--- src/rtl/elevator_request_bank_if.sv ---
// elevator_request_bank_if
//   Groups the request bank's button, service and request-state signals.
//   master: the controller side (drives buttons/service, reads request state).
//   slave : the request bank itself.
//   Signals:
//     car_btn[2:0]   raw car buttons, bit i = floor i+1
//     hall_up[2:0]   raw hall up buttons (bit 2 has no button)
//     hall_dn[2:0]   raw hall down buttons (bit 0 has no button)
//     cur_floor[1:0] current floor 1..3, 0 = between floors
//     svc_valid      service event at cur_floor this cycle
//     svc_dir[1:0]   00 idle, 01 up, 10 down, 11 same as idle
//     pend_car/pend_up/pend_dn[2:0]  pending requests
//     req_above/req_below/req_here   registered floor summaries
//     lamp[8:0]      {pend_dn, pend_up, pend_car}, registered
//   Handshake: svc_valid is a single-cycle strobe with no ready; a service
//   event is consumed in the cycle it is asserted.
interface elevator_request_bank_if;
    logic [2:0] car_btn;
    logic [2:0] hall_up;
    logic [2:0] hall_dn;
    logic [1:0] cur_floor;
    logic       svc_valid;
    logic [1:0] svc_dir;
    logic [2:0] pend_car;
    logic [2:0] pend_up;
    logic [2:0] pend_dn;
    logic       req_above;
    logic       req_below;
    logic       req_here;
    logic [8:0] lamp;

    modport master (
        output car_btn, hall_up, hall_dn, cur_floor, svc_valid, svc_dir,
        input  pend_car, pend_up, pend_dn, req_above, req_below, req_here, lamp
    );

    modport slave (
        input  car_btn, hall_up, hall_dn, cur_floor, svc_valid, svc_dir,
        output pend_car, pend_up, pend_dn, req_above, req_below, req_here, lamp
    );
endinterface

--- src/rtl/elevator_request_bank.sv ---
// elevator_request_bank
//   Conditions raw elevator push-buttons (2-flop sync, debounce, rising-edge
//   detect) and holds each accepted press as a sticky pending bit until the
//   controller reports that floor/direction served.  Provides registered
//   above/below/here summaries and button lamps to the controller FSM.
//   Ports:
//     clk  system clock
//     rst  asynchronous, active-high reset
//     bus  elevator_request_bank_if.slave (buttons, service, request state)
//   Internally the nine button lanes are packed as {dn[2:0], up[2:0], car[2:0]},
//   the same order as lamp.  Lanes with no physical button (up at floor 3,
//   down at floor 1) are forced to 0 at the input so they can never set.
module elevator_request_bank #(
    parameter int unsigned DEBOUNCE_CYCLES = 4,
    parameter int unsigned CNT_W           = 8
) (
    input  logic                          clk,
    input  logic                          rst,
    elevator_request_bank_if.slave        bus
);

    localparam logic [8:0]       LANE_EXISTS = 9'b110_011_111;
    localparam logic [CNT_W-1:0] DB_LIMIT    = CNT_W'(DEBOUNCE_CYCLES);
    localparam logic [CNT_W-1:0] CNT_ONE     = CNT_W'(1);

    logic [8:0]       raw;
    logic [8:0]       sync1_q, sync2_q;
    logic [8:0]       stable_q, stable_d;
    logic [8:0]       stable_prev_q;
    logic [CNT_W-1:0] cnt_q [9];
    logic [CNT_W-1:0] cnt_d [9];
    logic [8:0]       set_pulse;
    logic [8:0]       clr;
    logic [2:0]       floor_oh;
    logic [8:0]       pend_q, pend_d;
    logic [2:0]       floor_any;
    logic             above_q, above_d;
    logic             below_q, below_d;
    logic             here_q, here_d;
    logic [8:0]       lamp_q, lamp_d;

    assign raw = {bus.hall_dn, bus.hall_up, bus.car_btn} & LANE_EXISTS;

    // Debounce: the counter only runs while the synced level disagrees with
    // the accepted level; any agreement restarts it, so short glitches die.
    always_comb begin
        stable_d = stable_q;
        for (int i = 0; i < 9; i++) begin
            cnt_d[i] = '0;
            if (sync2_q[i] != stable_q[i]) begin
                if (cnt_q[i] + CNT_ONE == DB_LIMIT) begin
                    stable_d[i] = sync2_q[i];
                end else begin
                    cnt_d[i] = cnt_q[i] + CNT_ONE;
                end
            end
        end
    end

    assign set_pulse = stable_q & ~stable_prev_q;

    // Service clears the car call at cur_floor plus the hall call(s) in the
    // served direction; idle (00/11) serves both hall directions.
    always_comb begin
        floor_oh = 3'b000;
        clr      = 9'b0;
        case (bus.cur_floor)
            2'd1:    floor_oh = 3'b001;
            2'd2:    floor_oh = 3'b010;
            2'd3:    floor_oh = 3'b100;
            default: floor_oh = 3'b000;
        endcase
        if (bus.svc_valid) begin
            clr[2:0] = floor_oh;
            if (bus.svc_dir != 2'b10) clr[5:3] = floor_oh;
            if (bus.svc_dir != 2'b01) clr[8:6] = floor_oh;
        end
        clr = clr & LANE_EXISTS;
    end

    // Clear wins over a coincident set: that press counts as served.
    assign pend_d = (pend_q | set_pulse) & ~clr & LANE_EXISTS;

    // Summaries and lamps are one register stage behind the pending bits.
    always_comb begin
        for (int f = 0; f < 3; f++) begin
            floor_any[f] = pend_q[f] | pend_q[3+f] | pend_q[6+f];
        end
        above_d = 1'b0;
        below_d = 1'b0;
        here_d  = 1'b0;
        case (bus.cur_floor)
            2'd1: begin
                above_d = |floor_any[2:1];
                here_d  = floor_any[0];
            end
            2'd2: begin
                above_d = floor_any[2];
                below_d = floor_any[0];
                here_d  = floor_any[1];
            end
            2'd3: begin
                below_d = |floor_any[1:0];
                here_d  = floor_any[2];
            end
            default: begin
                above_d = 1'b0;
                below_d = 1'b0;
                here_d  = 1'b0;
            end
        endcase
        lamp_d = pend_q;
    end

    always_ff @(posedge clk or posedge rst) begin
        if (rst) begin
            sync1_q       <= '0;
            sync2_q       <= '0;
            stable_q      <= '0;
            stable_prev_q <= '0;
            for (int i = 0; i < 9; i++) cnt_q[i] <= '0;
            pend_q        <= '0;
            above_q       <= 1'b0;
            below_q       <= 1'b0;
            here_q        <= 1'b0;
            lamp_q        <= '0;
        end else begin
            sync1_q       <= raw;
            sync2_q       <= sync1_q;
            stable_q      <= stable_d;
            stable_prev_q <= stable_q;
            for (int i = 0; i < 9; i++) cnt_q[i] <= cnt_d[i];
            pend_q        <= pend_d;
            above_q       <= above_d;
            below_q       <= below_d;
            here_q        <= here_d;
            lamp_q        <= lamp_d;
        end
    end

    assign bus.pend_car  = pend_q[2:0];
    assign bus.pend_up   = pend_q[5:3];
    assign bus.pend_dn   = pend_q[8:6];
    assign bus.req_above = above_q;
    assign bus.req_below = below_q;
    assign bus.req_here  = here_q;
    assign bus.lamp      = lamp_q;

endmodule

--- src/flat_wrapper.sv ---
// flat-port wrapper written by rule: the top's interface ports become plain ports
module elevator_request_bank_flat 
#(
    parameter int unsigned DEBOUNCE_CYCLES = 4,
    parameter int unsigned CNT_W           = 8
)
  (clk, rst, bus_car_btn, bus_hall_up, bus_hall_dn, bus_cur_floor, bus_svc_valid, bus_svc_dir, bus_pend_car, bus_pend_up, bus_pend_dn, bus_req_above, bus_req_below, bus_req_here, bus_lamp);
  elevator_request_bank_if bus_i ();
  input  logic clk;
  input  logic rst;
  input wire logic [$bits(bus_i.car_btn)-1:0] bus_car_btn;
  input wire logic [$bits(bus_i.hall_up)-1:0] bus_hall_up;
  input wire logic [$bits(bus_i.hall_dn)-1:0] bus_hall_dn;
  input wire logic [$bits(bus_i.cur_floor)-1:0] bus_cur_floor;
  input wire logic [$bits(bus_i.svc_valid)-1:0] bus_svc_valid;
  input wire logic [$bits(bus_i.svc_dir)-1:0] bus_svc_dir;
  output wire logic [$bits(bus_i.pend_car)-1:0] bus_pend_car;
  output wire logic [$bits(bus_i.pend_up)-1:0] bus_pend_up;
  output wire logic [$bits(bus_i.pend_dn)-1:0] bus_pend_dn;
  output wire logic [$bits(bus_i.req_above)-1:0] bus_req_above;
  output wire logic [$bits(bus_i.req_below)-1:0] bus_req_below;
  output wire logic [$bits(bus_i.req_here)-1:0] bus_req_here;
  output wire logic [$bits(bus_i.lamp)-1:0] bus_lamp;
  assign bus_i.car_btn = bus_car_btn;
  assign bus_i.hall_up = bus_hall_up;
  assign bus_i.hall_dn = bus_hall_dn;
  assign bus_i.cur_floor = bus_cur_floor;
  assign bus_i.svc_valid = bus_svc_valid;
  assign bus_i.svc_dir = bus_svc_dir;
  assign bus_pend_car = bus_i.pend_car;
  assign bus_pend_up = bus_i.pend_up;
  assign bus_pend_dn = bus_i.pend_dn;
  assign bus_req_above = bus_i.req_above;
  assign bus_req_below = bus_i.req_below;
  assign bus_req_here = bus_i.req_here;
  assign bus_lamp = bus_i.lamp;
  elevator_request_bank #(.DEBOUNCE_CYCLES(DEBOUNCE_CYCLES), .CNT_W(CNT_W)) u_core (.clk(clk), .rst(rst), .bus(bus_i));
endmodule
--- config.mk ---
export PLATFORM = ihp-sg13g2
export DESIGN_NAME = elevator_request_bank_flat
export DESIGN_NICKNAME = d
export VERILOG_FILES = /design/src/rtl/elevator_request_bank_if.sv /design/src/rtl/elevator_request_bank.sv /design/src/flat_wrapper.sv
export SDC_FILE = /design/constraint.sdc
export NUM_CORES = 1
export LEC_CHECK = 0
export BUFFER_PORTS_ARGS = -buffer_cell sg13g2_buf_2
export CORE_MARGIN = 20
export CORE_UTILIZATION = 40
export CTS_CLUSTER_DIAMETER = 80
export CTS_CLUSTER_SIZE = 4
export DETAILED_ROUTE_END_ITERATION = 8
export SLEW_MARGIN = 25
export SYNTH_ARGS = -nofsm -noshare
export SYNTH_HDL_FRONTEND = slang
export SYNTH_SLANG_ARGS = --single-unit
--- constraint.sdc ---
create_clock -name clk -period 2.9 [get_ports clk]
set_clock_uncertainty 0.05 [all_clocks]
set_input_delay 0.29 -clock clk [delete_from_list [all_inputs] [get_ports clk]]
set_output_delay 0.29 -clock clk [all_outputs]
set_load 0.01 [all_outputs]
### Yosys cells after proc, flatten, opt, wreduce, memory -nomap -nowiden

Index checks and enable logic that the tools add are counted.

* register bits after elaboration: 101
* input port bits: 16

* add/subtract/negate cells: 7
* multiplexer cells: 21
* reductions and logical operators: 9
* bitwise operators: 9
* equal/unequal tests: 19

Operators with widths (count)
* 8-bit two-way mux: 14
* 8-bit by 1-bit adder with 8-bit output (second input constant): 7
* 8-bit by 3-bit equality test with 1-bit output (second input constant): 7
* 9-bit AND: 2
* 9-bit NOT: 2
* 2-bit AND reduction: 7
* 9-bit two-way mux: 1
* 9-bit OR: 1
* 3-bit one-hot mux with 3 select lines: 1
* 1-bit != test: 7
* 3-bit two-way mux: 2
* 2-bit equality test (second input constant): 2
* 1-bit OR: 4
* 1-bit one-hot mux with 2 select lines: 2
* 2-bit OR reduction: 2
* 1-bit one-hot mux with 3 select lines: 1
* 2-bit by 1-bit equality test with 1-bit output (second input constant): 1
* 2-bit by 1-bit != test with 1-bit output (second input constant): 1
* 2-bit != test (second input constant): 1

### Logic depth before layout (Yosys ltp)

Gate-level depths: netlist of the first run.

* word-level depth: 6
* mapped depth: 4
* gate-level depth less buffers: 3

### Worst setup path after synthesis of the first run

No wires, ideal clock.

* kind: reg-to-reg
* start point: register u_core.cnt_q[68] (netlist name)
* end point: register u_core.stable_q[0]
* setup slack: 2.022 ns
* stages on the path, launching flop included: 4
* setup time: 0.122 ns
* arrival: 0.706 ns
* path buffers: 0
* clock period less this slack: 0.878 ns
* cell sequence: dfrbpq_1 or4_1 nor3_1 mux2_1

* longest elaborated chain between the ends: 3

RTL lines
* start, declared: line elevator_request_bank.sv:30 `logic [CNT_W-1:0] cnt_q [9];`
* 8-bit by 1-bit adder with 8-bit output: line elevator_request_bank.sv:51 `if (cnt_q[i] + CNT_ONE == DB_LIMIT) begin`
* 8-bit by 3-bit equality test with 1-bit output: line elevator_request_bank.sv:51
* 2-bit AND reduction (no source line)
* end signal, assigned: line elevator_request_bank.sv:130 `stable_q <= stable_d;`
* end, declared: line elevator_request_bank.sv:28 `logic [8:0] stable_q, stable_d;`

Every way passes these cells.
A chain may end at the register's enable or synchronous reset.

==> results of run 1 <==
[layer usage]
layer   vias up  wire [µm]  GRT usage (%)
Metal1     1607          -              -
Metal2     1340       6360           12.6
Metal3       41       4630           6.95
Metal4        0        135              0
Metal5        -          0              0
[worst max-delay path by stage]
| stage | endpoint | slack [ns] | cells after the start |
|---|---|---|---|
| floorplan | u_core.bus.lamp[0]$_DFF_PP0_ | 0.61 | 1 |
| global placement | u_core.cnt_q[63]$_DFF_PP0_ | 1.55 | 5 |
| detailed placement | u_core.cnt_q[60]$_DFF_PP0_ | 1.51 | 5 |
| CTS | u_core.lamp_d[4]$_DFF_PP0_ | 1.81 | 5 |
| global route | u_core.lamp_d[4]$_DFF_PP0_ | 1.76 | 5 |
| finish | u_core.lamp_d[4]$_DFF_PP0_ | 1.83 | 5 |
[where the power goes]
| part | switching (µW) | total, µW | internal (µW) |
|---|---|---|---|
| combinational | 247 | 463 | 216 |
| clock | 403 | 1240 | 836 |
| sequential | 169 | 2440 | 2270 |
| total | 819 | 4150 | 3330 |
[layout by cell type, fill, tap and decap left out, drive strengths merged, types with 12 or more instances in the layout]
cell / n
a21oi: 12
a221oi: 19
and2: 15
buf: 63
dfrbpq: 101
inv: 39
nand2b: 40
nand3: 17
nand4: 19
nor2: 41
xnor2: 16
xor2: 14
[worst max-delay path, cell delays in order]
cell and delay, ns:
sg13g2_buf_2 0.06, sg13g2_inv_1 0.11, sg13g2_buf_1 0.22, sg13g2_buf_1 0.21
sg13g2_buf_1 0.24
[per-stage QoR]
step	hold slack (ns)	utilization (%)	area, µm²
global route	0.00797	47.5	9160
global placement	0.134	43.2	8330
CTS	0.0184	47.4	9140
finish	0.0341	47.5	9160
floorplan	0.134	-	8070
detailed placement	0.134	43.2	8330
[registers in the layout (all words and copies together), names as in the netlist, 7 cells and up]
register              flops
u_core.cnt_q             56
u_core.bus.lamp           7
u_core.lamp_d             7
u_core.stable_prev_q      7
u_core.stable_q           7
u_core.sync1_q            7
u_core.sync2_q            7
[layout make-up]
| type | instances | area [µm²] | area share, % |
|---|---|---|---|
| sequential | 101 | 4950 | 54.0 |
| multi-input combinational | 264 | 2820 | 30.7 |
| clock buffer | 17 | 749 | 8.18 |
| timing repair buffer | 47 | 405 | 4.42 |
| inverter | 28 | 152 | 1.66 |
| clock inverter | 11 | 59.9 | 0.654 |
| tie | 4 | 29.0 | 0.317 |
[kinds of logic (layout without fill, tap and decap cells)]
logic type | after synthesis | in the layout | share of synthesized area, %
flops | 101 | 101 | 61.5
simple gates | 184 | 184 | 21.7
mux | 9 | 9 | 2.03
buf+inv | 39 | 103 | 3.41
other cells | 1 | 4 | 0.0902
compound gates | 41 | 41 | 5.91
xor+xnor | 30 | 30 | 5.41
[repair_timing]
item	in CTS	in global routing
hold endpoints to repair	0	1
gates resized for setup	0	0
hold buffers	0	1
==> metrics.txt, run 1 <==
# TYPE chip_impl_metric gauge
chip_impl_metric{name="leakagePower",unit="µW"} 0.690
chip_impl_metric{name="final.min_clock_period",unit="ns"} 1.07
chip_impl_info{name="clock_tree.root_cell",value="sg13g2_buf_8"} 1
chip_impl_metric{name="cts_setup_buffers",unit=""} 0
chip_impl_info{name="violations",value="fanout limit"} 1
chip_impl_info{name="yosys.area.top_type",value="sg13g2_dfrbpq_1"} 1
chip_impl_metric{name="detailedPlace.worstSlack",unit="ns"} 1.51
chip_impl_metric{name="start_util",unit="%"} 41.8
chip_impl_info{name="classification_of_the_worst_setup_path",value="in2async"} 1
chip_impl_info{name="rsz0062_at_grt",value="false"} 1
chip_impl_metric{name="finalWorstSetupSlack",unit="ns"} 1.83
chip_impl_metric{name="io_buffers",unit=""} 30
chip_impl_metric{name="syn-mean-instance-area",unit="µm²"} 19.9
chip_impl_metric{name="ff2ff_path_depth",unit=""} 3
chip_impl_metric{name="place.detailed.instances",unit=""} 443
chip_impl_metric{name="num-fill-cells",unit=""} 1075
chip_impl_metric{name="worstHoldPathCells",unit=""} 1
chip_impl_metric{name="maxClockFrequency",unit="MHz"} 939
chip_impl_metric{name="die_x",unit="µm"} 182
chip_impl_info{name="cp-end-kind",value="async pin"} 1
chip_impl_metric{name="timing_hold_violations_final",unit=""} 0
chip_impl_metric{name="post_route_wl",unit="mm"} 11.1
chip_impl_metric{name="ratio_of_total_power_to_cell_area",unit="nW/µm²"} 453
chip_impl_metric{name="max-clock-path-buffers",unit=""} 2
chip_impl_metric{name="post_route_cells_drive_above_1_share",unit="%"} 10.4
chip_impl_metric{name="pins_over_their_fanout_limit",unit=""} 1
chip_impl_metric{name="clock_transition_at_the_registers_of_the_reported_paths",unit="ns"} 0.03
chip_impl_metric{name="ys_ff_latch",unit=""} 101
chip_impl_metric{name="floorplan.rows",unit=""} 36
chip_impl_info{name="synth_ff_type",value="sg13g2_dfrbpq_1"} 1
chip_impl_metric{name="syn-instance-count",unit=""} 405
chip_impl_metric{name="drtPass1Iterations",unit=""} 6
chip_impl_metric{name="timing.critical_path.fanout_max",unit=""} 8
chip_impl_info{name="synthMostInstantiatedCell",value="sg13g2_dfrbpq_1"} 1
chip_impl_info{name="hp-class",value="in2reg"} 1
chip_impl_metric{name="first_iter_violations",unit=""} 142
chip_impl_metric{name="antenna_cells_inserted",unit=""} 0
chip_impl_metric{name="syn_area",unit="µm²"} 8050
chip_impl_metric{name="grt_overflow_total",unit=""} 0
chip_impl_metric{name="floorplan.die.height",unit="µm"} 182
chip_impl_metric{name="finalSetupViolations",unit=""} 0
chip_impl_metric{name="initial_antenna_violation_count",unit=""} 0
chip_impl_metric{name="ys.warnings.count",unit=""} 1
chip_impl_metric{name="final_antenna_net_count",unit=""} 0
chip_impl_info{name="hold_path.startpoint",value="bus_hall_up[0]"} 1
chip_impl_metric{name="cts_htree_levels",unit=""} 4
chip_impl_metric{name="stdcell_count",unit=""} 472
chip_impl_metric{name="worst-r2r-setup-slack",unit="ns"} 1.93
chip_impl_info{name="tritoncts",value="done"} 1
chip_impl_metric{name="clock_sinks",unit=""} 101
chip_impl_metric{name="max-vdd-ir-drop",unit="V"} 0.00460
chip_impl_metric{name="setup-tns-final",unit="ns"} 0
chip_impl_info{name="worstReg2RegEnd",value="u_core.stable_q[1]$_DFFE_PP0P_"} 1
chip_impl_metric{name="flow.area_growth_from_synthesis",unit="%"} 13.8
chip_impl_info{name="synth.area.top_cells",value="sg13g2_dfrbpq_1, sg13g2_nand2b_1, sg13g2_nor2_1, sg13g2_a221oi_1, sg13g2_xnor2_1"} 1
chip_impl_metric{name="maxSlewHeadroom",unit="%"} 89.6
chip_impl_metric{name="pin_count",unit=""} 37
chip_impl_metric{name="gr-usage-all-layers",unit="%"} 4.73
chip_impl_metric{name="number_of_max_cap_violations",unit=""} 0
chip_impl_info{name="hold-path-endpoint",value="u_core.sync1_q[3]$_DFF_PP0_"} 1
chip_impl_metric{name="grt_pass1_vias",unit=""} 2967
chip_impl_metric{name="clock_latency_late_sink",unit="ns"} 0.29
chip_impl_metric{name="worst-slew-pin-transition",unit="ns"} 0.262
chip_impl_info{name="top_cell_types_by_occurrence_after_synthesis",value="sg13g2_dfrbpq_1, sg13g2_nor2_1, sg13g2_nand2b_1"} 1
chip_impl_metric{name="core_area",unit="µm²"} 19300
chip_impl_metric{name="grt_max_degree",unit=""} 17
chip_impl_info{name="setup.worst_path.start",value="rst"} 1
chip_impl_metric{name="cts_buffers",unit=""} 17
chip_impl_metric{name="wl_per_cell",unit="µm"} 23.6
chip_impl_metric{name="ys_seq_area_share",unit="%"} 61.5
chip_impl_info{name="status",value="finished, violations left"} 1
chip_impl_metric{name="synth.lib_cells_used.distinct",unit=""} 28
chip_impl_metric{name="dp.final_hpwl",unit="mm"} 8.20
chip_impl_info{name="worstSetupStartpointType",value="primary input"} 1
chip_impl_metric{name="finish.net_count",unit=""} 479
chip_impl_metric{name="cp.arrival",unit="ns"} 1.13
chip_impl_metric{name="tapcell.inserted",unit=""} 0
chip_impl_metric{name="die_area",unit="µm²"} 33100
chip_impl_metric{name="post-layout-total-power",unit="µW"} 4150
chip_impl_info{name="r2r-start",value="u_core.cnt_q[60]$_DFF_PP0_"} 1
chip_impl_metric{name="gpl.final_weighted_congestion",unit=""} 0.490
chip_impl_metric{name="required",unit="ns"} 2.96
chip_impl_metric{name="finalCritPeriodShare",unit="%"} 36.7
chip_impl_metric{name="drt_drc_violations_left",unit=""} 0
chip_impl_metric{name="vias_per_cell",unit=""} 6.33
chip_impl_metric{name="global_route_wire_length_before_repair",unit="mm"} 18.3
chip_impl_metric{name="final-max-slew-violation-count",unit=""} 0
chip_impl_metric{name="num_vias",unit=""} 2988
chip_impl_metric{name="synth_top_area_share",unit="%"} 61.5
No activity file was read; power rests on OpenSTA's default activity.
==> run 2: changes to the inputs <==
==> constraint.sdc (replaced) <==
create_clock -name clk -period 1 [get_ports clk]
set_clock_uncertainty 0.05 [all_clocks]
set_input_delay 0.1 -clock clk [delete_from_list [all_inputs] [get_ports clk]]
set_output_delay 0.1 -clock clk [all_outputs]
set_load 0.01 [all_outputs]
==> run 2 against run 1 <==
Net effect: the run still ends with fanout limit unresolved; clock power rose to 2.9 times the previous value; combinational power rose to 3.0 times the previous value; die area unchanged; total power rose to 2.9 times the previous value; non-clock buffer count increased by 19; global-route usage grew 0.20 points; final area rose by 3.4%; worst hold slack better by 0.11 ns; critical path depth decreased by 2; sequential share of layout area fell by 1.8 points; critical endpoint is now u_core.cnt_q[7]$_DFF_PP0_; largest power group unchanged.
==> metrics.txt, run 2 (synthesized netlist as in run 1, its figures left out) <==
# TYPE chip_impl_metric gauge
chip_impl_metric{name="global_route_wire_length_before_repair",unit="mm"} 19.2
chip_impl_metric{name="p_sw",unit="µW"} 2390
chip_impl_metric{name="final-max-slew-violation-count",unit=""} 0
chip_impl_metric{name="wl_per_cell",unit="µm"} 23.3
chip_impl_metric{name="maxClockFrequency",unit="MHz"} 1050
chip_impl_info{name="worstSetupStartpointType",value="flop"} 1
chip_impl_metric{name="power.share.clock",unit="%"} 29.8
chip_impl_metric{name="first_iter_violations",unit=""} 128
chip_impl_metric{name="setup-tns-final",unit="ns"} 0
chip_impl_metric{name="dp.final_hpwl",unit="mm"} 8.31
chip_impl_info{name="status",value="finished, violations left"} 1
chip_impl_metric{name="grt_pass1_vias",unit=""} 3156
chip_impl_metric{name="tapcell.inserted",unit=""} 0
chip_impl_info{name="layout_common_cells",value="sg13g2_dfrbpq_1, sg13g2_nor2_1, sg13g2_nand2b_1, sg13g2_inv_1, sg13g2_buf_2"} 1
chip_impl_metric{name="place.detailed.instances",unit=""} 450
chip_impl_metric{name="pins_over_their_fanout_limit",unit=""} 1
chip_impl_metric{name="maxSlewHeadroom",unit="%"} 90.5
chip_impl_info{name="rsz0062_at_grt",value="false"} 1
chip_impl_metric{name="ratio_of_total_power_to_cell_area",unit="nW/µm²"} 1280
chip_impl_metric{name="final.min_clock_period",unit="ns"} 0.950
chip_impl_metric{name="start_util",unit="%"} 41.8
chip_impl_metric{name="drt_drc_violations_left",unit=""} 0
chip_impl_metric{name="cts_buffers",unit=""} 17
chip_impl_metric{name="largest_register_ffs",unit=""} 56
chip_impl_metric{name="stdcell_count",unit=""} 491
chip_impl_metric{name="number_of_max_cap_violations",unit=""} 0
chip_impl_metric{name="gpl.final_weighted_congestion",unit=""} 0.479
chip_impl_info{name="layout_commonest_cell",value="sg13g2_dfrbpq_1"} 1
chip_impl_info{name="violations",value="fanout limit"} 1
chip_impl_metric{name="global_route.usage.metal2",unit="%"} 12.7
chip_impl_metric{name="leakagePower",unit="µW"} 0.680
chip_impl_metric{name="timing_hold_violations_final",unit=""} 0
chip_impl_metric{name="drtPass1Iterations",unit=""} 4
chip_impl_metric{name="post_route_wl",unit="mm"} 11.4
chip_impl_metric{name="grt_overflow_total",unit=""} 0
chip_impl_info{name="tritoncts",value="done"} 1
chip_impl_metric{name="layout.area.seq",unit="µm²"} 4950
chip_impl_metric{name="io_buffers",unit=""} 30
chip_impl_metric{name="num-fill-cells",unit=""} 1044
chip_impl_info{name="classification_of_the_worst_setup_path",value="reg2reg"} 1
chip_impl_metric{name="max-vdd-ir-drop",unit="V"} 0.00991
chip_impl_metric{name="final_antenna_net_count",unit=""} 0
chip_impl_metric{name="grt.metal3_usage",unit="%"} 7.58
chip_impl_metric{name="detailedPlace.worstSlack",unit="ns"} 0.0565
chip_impl_metric{name="seqPwrFrac",unit="%"} 58.6
chip_impl_metric{name="cp.arrival",unit="ns"} 1.08
chip_impl_info{name="clock_tree.root_cell",value="sg13g2_buf_8"} 1
chip_impl_metric{name="finalCritPeriodShare",unit="%"} 95.0
chip_impl_metric{name="finish.net_count",unit=""} 498
chip_impl_metric{name="floorplan.die.height",unit="µm"} 182
chip_impl_metric{name="die_x",unit="µm"} 182
chip_impl_metric{name="max-clock-path-buffers",unit=""} 2
chip_impl_metric{name="timing.critical_path.fanout_max",unit=""} 6
chip_impl_metric{name="grt_max_degree",unit=""} 17
chip_impl_metric{name="clock_transition_at_the_registers_of_the_reported_paths",unit="ns"} 0.03
chip_impl_metric{name="initial_antenna_violation_count",unit=""} 0
chip_impl_metric{name="finalWorstSetupSlack",unit="ns"} 0.0498
chip_impl_info{name="busiest_layer",value="Metal2"} 1
chip_impl_metric{name="clock_sinks",unit=""} 101
chip_impl_metric{name="metal4_track_demand_over_resource",unit="%"} 0
chip_impl_metric{name="finalSetupViolations",unit=""} 0
chip_impl_metric{name="floorplan.rows",unit=""} 36
chip_impl_info{name="hp-class",value="reg2reg"} 1
chip_impl_metric{name="comb_power_share",unit="%"} 11.6
chip_impl_metric{name="pin_count",unit=""} 37
chip_impl_metric{name="worst-slew-pin-transition",unit="ns"} 0.237
chip_impl_metric{name="switching_share",unit="%"} 19.8
chip_impl_metric{name="required",unit="ns"} 1.13
chip_impl_metric{name="antenna_cells_inserted",unit=""} 0
chip_impl_metric{name="gr-usage-all-layers",unit="%"} 4.93
chip_impl_metric{name="core_area",unit="µm²"} 19300
chip_impl_metric{name="flow.area_growth_from_synthesis",unit="%"} 17.7
chip_impl_metric{name="vias_per_cell",unit=""} 6.23
chip_impl_metric{name="die_area",unit="µm²"} 33100
chip_impl_metric{name="multi_input_comb_area",unit="µm²"} 2820
chip_impl_info{name="largest-register",value="u_core.cnt_q"} 1
chip_impl_metric{name="cts_htree_levels",unit=""} 4
chip_impl_metric{name="clock_latency_late_sink",unit="ns"} 0.30
chip_impl_metric{name="internal-power",unit="µW"} 9700
chip_impl_metric{name="post_route_cells_drive_above_1_share",unit="%"} 12.4
chip_impl_metric{name="num_vias",unit=""} 3061
chip_impl_info{name="cp-end-kind",value="flop"} 1
==> run 2: path summary, 6_finish.rpt <==
check,to,slack [ns],from,depth (start not counted)
min in group asynchronous,u_core.sync1_q[8]$_DFF_PP0_,0.37,rst,3
min,u_core.sync2_q[8]$_DFF_PP0_,0.14,u_core.sync1_q[8]$_DFF_PP0_,0
min reg2reg,u_core.sync2_q[8]$_DFF_PP0_,0.14,u_core.sync1_q[8]$_DFF_PP0_,0
max in group asynchronous,u_core.cnt_q[61]$_DFF_PP0_,0.20,rst,5
max,u_core.cnt_q[7]$_DFF_PP0_,0.05,u_core.cnt_q[2]$_DFF_PP0_,3
max reg2reg,u_core.cnt_q[7]$_DFF_PP0_,0.05,u_core.cnt_q[2]$_DFF_PP0_,3
==> run 2: power by group through the flow <==
stage	clock network, µW	registers (µW)	logic [µW]
floorplan	0	7060	843
global placement	0	7110	1350
detailed placement	0	7140	1380
CTS	3670	7090	1420
global route	3810	7180	1600
finish	3600	7080	1410
==> run 2: area by class of cell <==
class	count	area share [%]
inverters	28	1.67
clock buffers	17	7.91
multi-input cells	264	29.8
repair buffers	66	7.43
tie cells	4	0.307
clock inverters	11	0.632
flip-flops and latches	101	52.2
==> run 2: per-stage QoR <==
stage	util (%)	total power [µW]	hold slack (ns)	cell area, µm²
6_report	49.2	12100	0.144	9470
4_1_cts	49.1	12200	0.145	9460
5_1_grt	49.2	12600	0.141	9470
3_5_place_dp	43.8	8520	0.134	8440
3_3_place_gp	43.8	8460	0.134	8440
2_1_floorplan	-	7910	0.0822	8070
==> run 2: repair_timing <==
action | 4_1_cts | 5_1_grt
endpoints found under the hold margin | 15 | 0
gates resized for setup | 0 | 1
setup buffers | 0 | 0
setup endpoints to repair | 0 | 1
hold buffers | 13 | 0
==> run 2: routing by layer <==
metal   wire length [µm]  vias up
Metal3              4940       39
Metal1                 -     1647
Metal4               139        2
Metal5                18        -
Metal2              6330     1373
==> run 2: critical path: stages (launching register included) <==
cell and delay (ns):
sg13g2_dfrbpq_1 0.22, sg13g2_and4_1 0.27, sg13g2_nand3_1 0.14, sg13g2_mux2_1 0.15
==> run 3: changes to the inputs <==
--- a/config.mk
+++ b/config.mk
@@ -5,6 +5,7 @@
 export SDC_FILE = /design/constraint.sdc
 export NUM_CORES = 1
 export LEC_CHECK = 0
+export ABC_AREA = 1
 export BUFFER_PORTS_ARGS = -buffer_cell sg13g2_buf_2
 export CORE_MARGIN = 20
 export CORE_UTILIZATION = 40
==> run 3 against run 2 <==
Net effect: the flow finishes with violations (fanout limit, setup timing); routed wire length rose by 1.0%; synthesized cell count increased by 0.74%; worst setup slack got worse by 0.14 ns; largest cell class unchanged.
==> metrics.txt, run 3 <==
# TYPE chip_impl_metric gauge
chip_impl_info{name="status",value="finished, violations left"} 1
chip_impl_info{name="violations",value="fanout limit, setup timing"} 1
chip_impl_metric{name="ys_ff_latch",unit=""} 101
chip_impl_info{name="synth.area.top_cells",value="sg13g2_dfrbpq_1, sg13g2_nor2_1, sg13g2_nand2_1, sg13g2_inv_1, sg13g2_nor3_1"} 1
chip_impl_metric{name="grt_overflow_total",unit=""} 0
chip_impl_metric{name="grt_max_degree",unit=""} 17
chip_impl_info{name="layout_common_cells",value="sg13g2_buf_1, sg13g2_dfrbpq_1, sg13g2_inv_1, sg13g2_nor2_1, sg13g2_buf_2"} 1
chip_impl_metric{name="dp.final_hpwl",unit="mm"} 8.47
chip_impl_metric{name="synth.lib_cells_used.distinct",unit=""} 26
chip_impl_metric{name="first_iter_violations",unit=""} 106
chip_impl_metric{name="max-clock-path-buffers",unit=""} 2
chip_impl_metric{name="maxClockFrequency",unit="MHz"} 919
chip_impl_metric{name="layout.area.seq",unit="µm²"} 4980
chip_impl_metric{name="detailedPlace.worstSlack",unit="ns"} -0.0517
chip_impl_metric{name="pins_over_their_fanout_limit",unit=""} 1
chip_impl_metric{name="core_area",unit="µm²"} 18200
chip_impl_metric{name="gpl.final_weighted_congestion",unit=""} 0.505
chip_impl_metric{name="layout.cell_area.non_filler",unit="µm²"} 9510
chip_impl_metric{name="clock_sinks",unit=""} 101
chip_impl_metric{name="initial_antenna_violation_count",unit=""} 0
chip_impl_info{name="largest-register",value="u_core.cnt_q"} 1
chip_impl_info{name="tritoncts",value="done"} 1
chip_impl_info{name="yosys.area.top_type",value="sg13g2_dfrbpq_1"} 1
chip_impl_metric{name="ys_seq_area_share",unit="%"} 65.3
chip_impl_metric{name="num_vias",unit=""} 3101
chip_impl_metric{name="start_util",unit="%"} 41.7
chip_impl_metric{name="tapcell.inserted",unit=""} 0
chip_impl_metric{name="post_route_wl",unit="mm"} 11.5
chip_impl_metric{name="required",unit="ns"} 1.17
chip_impl_metric{name="die_area",unit="µm²"} 31600
chip_impl_metric{name="syn-instance-count",unit=""} 408
chip_impl_metric{name="flow.area_growth_from_synthesis",unit="%"} 25.4
chip_impl_metric{name="ys.warnings.count",unit=""} 1
chip_impl_metric{name="cp.arrival",unit="ns"} 1.26
chip_impl_metric{name="io_buffers",unit=""} 30
chip_impl_metric{name="clock_latency_late_sink",unit="ns"} 0.34
chip_impl_metric{name="max-vdd-ir-drop",unit="V"} 0.0139
chip_impl_metric{name="num-fill-cells",unit=""} 1007
chip_impl_metric{name="metal4_track_demand_over_resource",unit="%"} 0
chip_impl_metric{name="final-max-slew-violation-count",unit=""} 0
chip_impl_info{name="synthMostInstantiatedCell",value="sg13g2_dfrbpq_1"} 1
chip_impl_metric{name="postPlaceCellArea",unit="µm²"} 8450
chip_impl_metric{name="setup-tns-final",unit="ns"} -0.552
chip_impl_metric{name="maxSlewHeadroom",unit="%"} 87.6
chip_impl_metric{name="clock_transition_at_the_registers_of_the_reported_paths",unit="ns"} 0.04
chip_impl_metric{name="grt_pass1_vias",unit=""} 3268
chip_impl_metric{name="drt_drc_violations_left",unit=""} 0
chip_impl_metric{name="syn_area",unit="µm²"} 7580
chip_impl_metric{name="final_antenna_net_count",unit=""} 0
chip_impl_metric{name="finalWorstSetupSlack",unit="ns"} -0.0879
chip_impl_metric{name="floorplan.die.height",unit="µm"} 178
chip_impl_info{name="cp-end-kind",value="flop"} 1
chip_impl_metric{name="cts_htree_levels",unit=""} 4
chip_impl_metric{name="timing_hold_violations_final",unit=""} 0
chip_impl_metric{name="gr-usage-all-layers",unit="%"} 5.20
chip_impl_metric{name="wl_per_cell",unit="µm"} 19.8
chip_impl_metric{name="final.min_clock_period",unit="ns"} 1.09
chip_impl_metric{name="timing.critical_path.fanout_max",unit=""} 3
chip_impl_metric{name="cts_buffers",unit=""} 17
chip_impl_metric{name="worst-r2r-setup-slack",unit="ns"} -0.09
chip_impl_info{name="layout_commonest_cell",value="sg13g2_buf_1"} 1
chip_impl_metric{name="global_route.usage.metal2",unit="%"} 13.5
chip_impl_metric{name="number_of_max_cap_violations",unit=""} 0
chip_impl_metric{name="vias_per_cell",unit=""} 5.31
chip_impl_metric{name="worst-slew-pin-transition",unit="ns"} 0.312
chip_impl_metric{name="global_route_wire_length_before_repair",unit="mm"} 19.2
chip_impl_metric{name="leakagePower",unit="µW"} 0.596
chip_impl_info{name="clock_tree.root_cell",value="sg13g2_buf_4"} 1
chip_impl_metric{name="pin_count",unit=""} 37
chip_impl_metric{name="multi_input_comb_area",unit="µm²"} 2420
chip_impl_metric{name="syn-mean-instance-area",unit="µm²"} 18.6
chip_impl_metric{name="largest_register_ffs",unit=""} 56
chip_impl_metric{name="finish.net_count",unit=""} 591
chip_impl_metric{name="finalSetupViolations",unit=""} 14
chip_impl_metric{name="die_x",unit="µm"} 178
chip_impl_metric{name="finalHoldWorstSlack",unit="ns"} 0.141
chip_impl_metric{name="floorplan.rows",unit=""} 35
chip_impl_info{name="rsz0062_at_grt",value="true"} 1
chip_impl_info{name="classification_of_the_worst_setup_path",value="reg2reg"} 1
chip_impl_info{name="worstSetupStartpointType",value="flop"} 1
chip_impl_metric{name="grt.metal3_usage",unit="%"} 7.97
chip_impl_info{name="hp-class",value="reg2reg"} 1
chip_impl_metric{name="drtPass1Iterations",unit=""} 4
chip_impl_info{name="busiest_layer",value="Metal2"} 1
chip_impl_metric{name="ratio_of_total_power_to_cell_area",unit="nW/µm²"} 1150
chip_impl_metric{name="finalCritPeriodShare",unit="%"} 109
chip_impl_info{name="synth_ff_type",value="sg13g2_dfrbpq_1"} 1
chip_impl_metric{name="antenna_cells_inserted",unit=""} 0
chip_impl_metric{name="synth_top_area_share",unit="%"} 65.3
chip_impl_metric{name="post_route_cells_drive_above_1_share",unit="%"} 24.3
chip_impl_info{name="top_cell_types_by_occurrence_after_synthesis",value="sg13g2_dfrbpq_1, sg13g2_nor2_1, sg13g2_inv_1"} 1
## run 3: kinds of logic after synthesis
| group | count (synthesis) | synth area share (%) |
|---|---|---|
| AOI/OAI and AO/OA | 32 | 3.95 |
| DFF | 101 | 65.3 |
| other | 1 | 0.0957 |
| and+or+nand+nor | 206 | 24.0 |
| xor gates and xnor gates | 13 | 2.49 |
| buffers and inverters | 55 | 4.24 |
## run 3: area by class of cell
cell class              count  area share, %
inverters                  51           3.28
multi-input cells         251           25.5
clock inverters            11          0.630
repair buffers            149           13.8
clock buffers              17           4.12
tie cells                   4          0.305
flip-flops and latches    101           52.4
## run 3: final timing paths
path                                             start                        endpoint  cells past startpoint
setup reg to reg            u_core.cnt_q[64]$_DFF_PP0_  u_core.stable_q[0]$_DFFE_PP0P_                      8
max in group asynchronous                          rst     u_core.sync1_q[2]$_DFF_PP0_                      5
min in group asynchronous                          rst     u_core.sync2_q[7]$_DFF_PP0_                      3
setup / recovery            u_core.cnt_q[64]$_DFF_PP0_  u_core.stable_q[0]$_DFFE_PP0P_                      8
hold / removal             u_core.sync1_q[0]$_DFF_PP0_     u_core.sync2_q[0]$_DFF_PP0_                      0
hold reg to reg            u_core.sync1_q[0]$_DFF_PP0_     u_core.sync2_q[0]$_DFF_PP0_                      0
## run 3: timing repair
action / 4_1_cts / 5_1_grt
endpoints found under the setup margin: 12 / 28
setup buffers: 12 / 23
hold buffers: 13 / 1
pin swaps: 9 / 29
hold endpoints to repair: 15 / 1
gates resized for setup: 22 / 34
## run 3: worst max-delay path: stages, from the launching register on
cell and delay (ns):
sg13g2_dfrbpq_2 0.19, sg13g2_nand2_2 0.06, sg13g2_nor3_2 0.13, sg13g2_nand3_1 0.14, sg13g2_xnor2_1 0.15, sg13g2_nor2_2 0.10
sg13g2_nand2_2 0.07, sg13g2_nand2_2 0.03, sg13g2_nand2_1 0.05
## run 3: per-stage QoR
step	util, %	cells	total power, µW
3_3_place_gp	46.5	514	8570
2_1_floorplan	-	411	7860
4_1_cts	51.0	567	10900
3_5_place_dp	46.5	514	8650
6_report	52.3	584	11000
5_1_grt	52.3	584	11500
## run 3: metal layers
metal | vias up | wire length (µm) | share of wire [%]
Metal2 | 1334 | 6780 | 59
Metal4 | 0 | 64 | 0.55
Metal1 | 1748 | - | -
Metal3 | 19 | 4700 | 41
Metal5 | - | 0 | 0
## run 3: power by group
part           switching (µW)  total, µW  internal, µW
registers                 359       7060          6700
clock network             959       2200          1240
logic                     947       1700           755
total                    2270      11000          8690
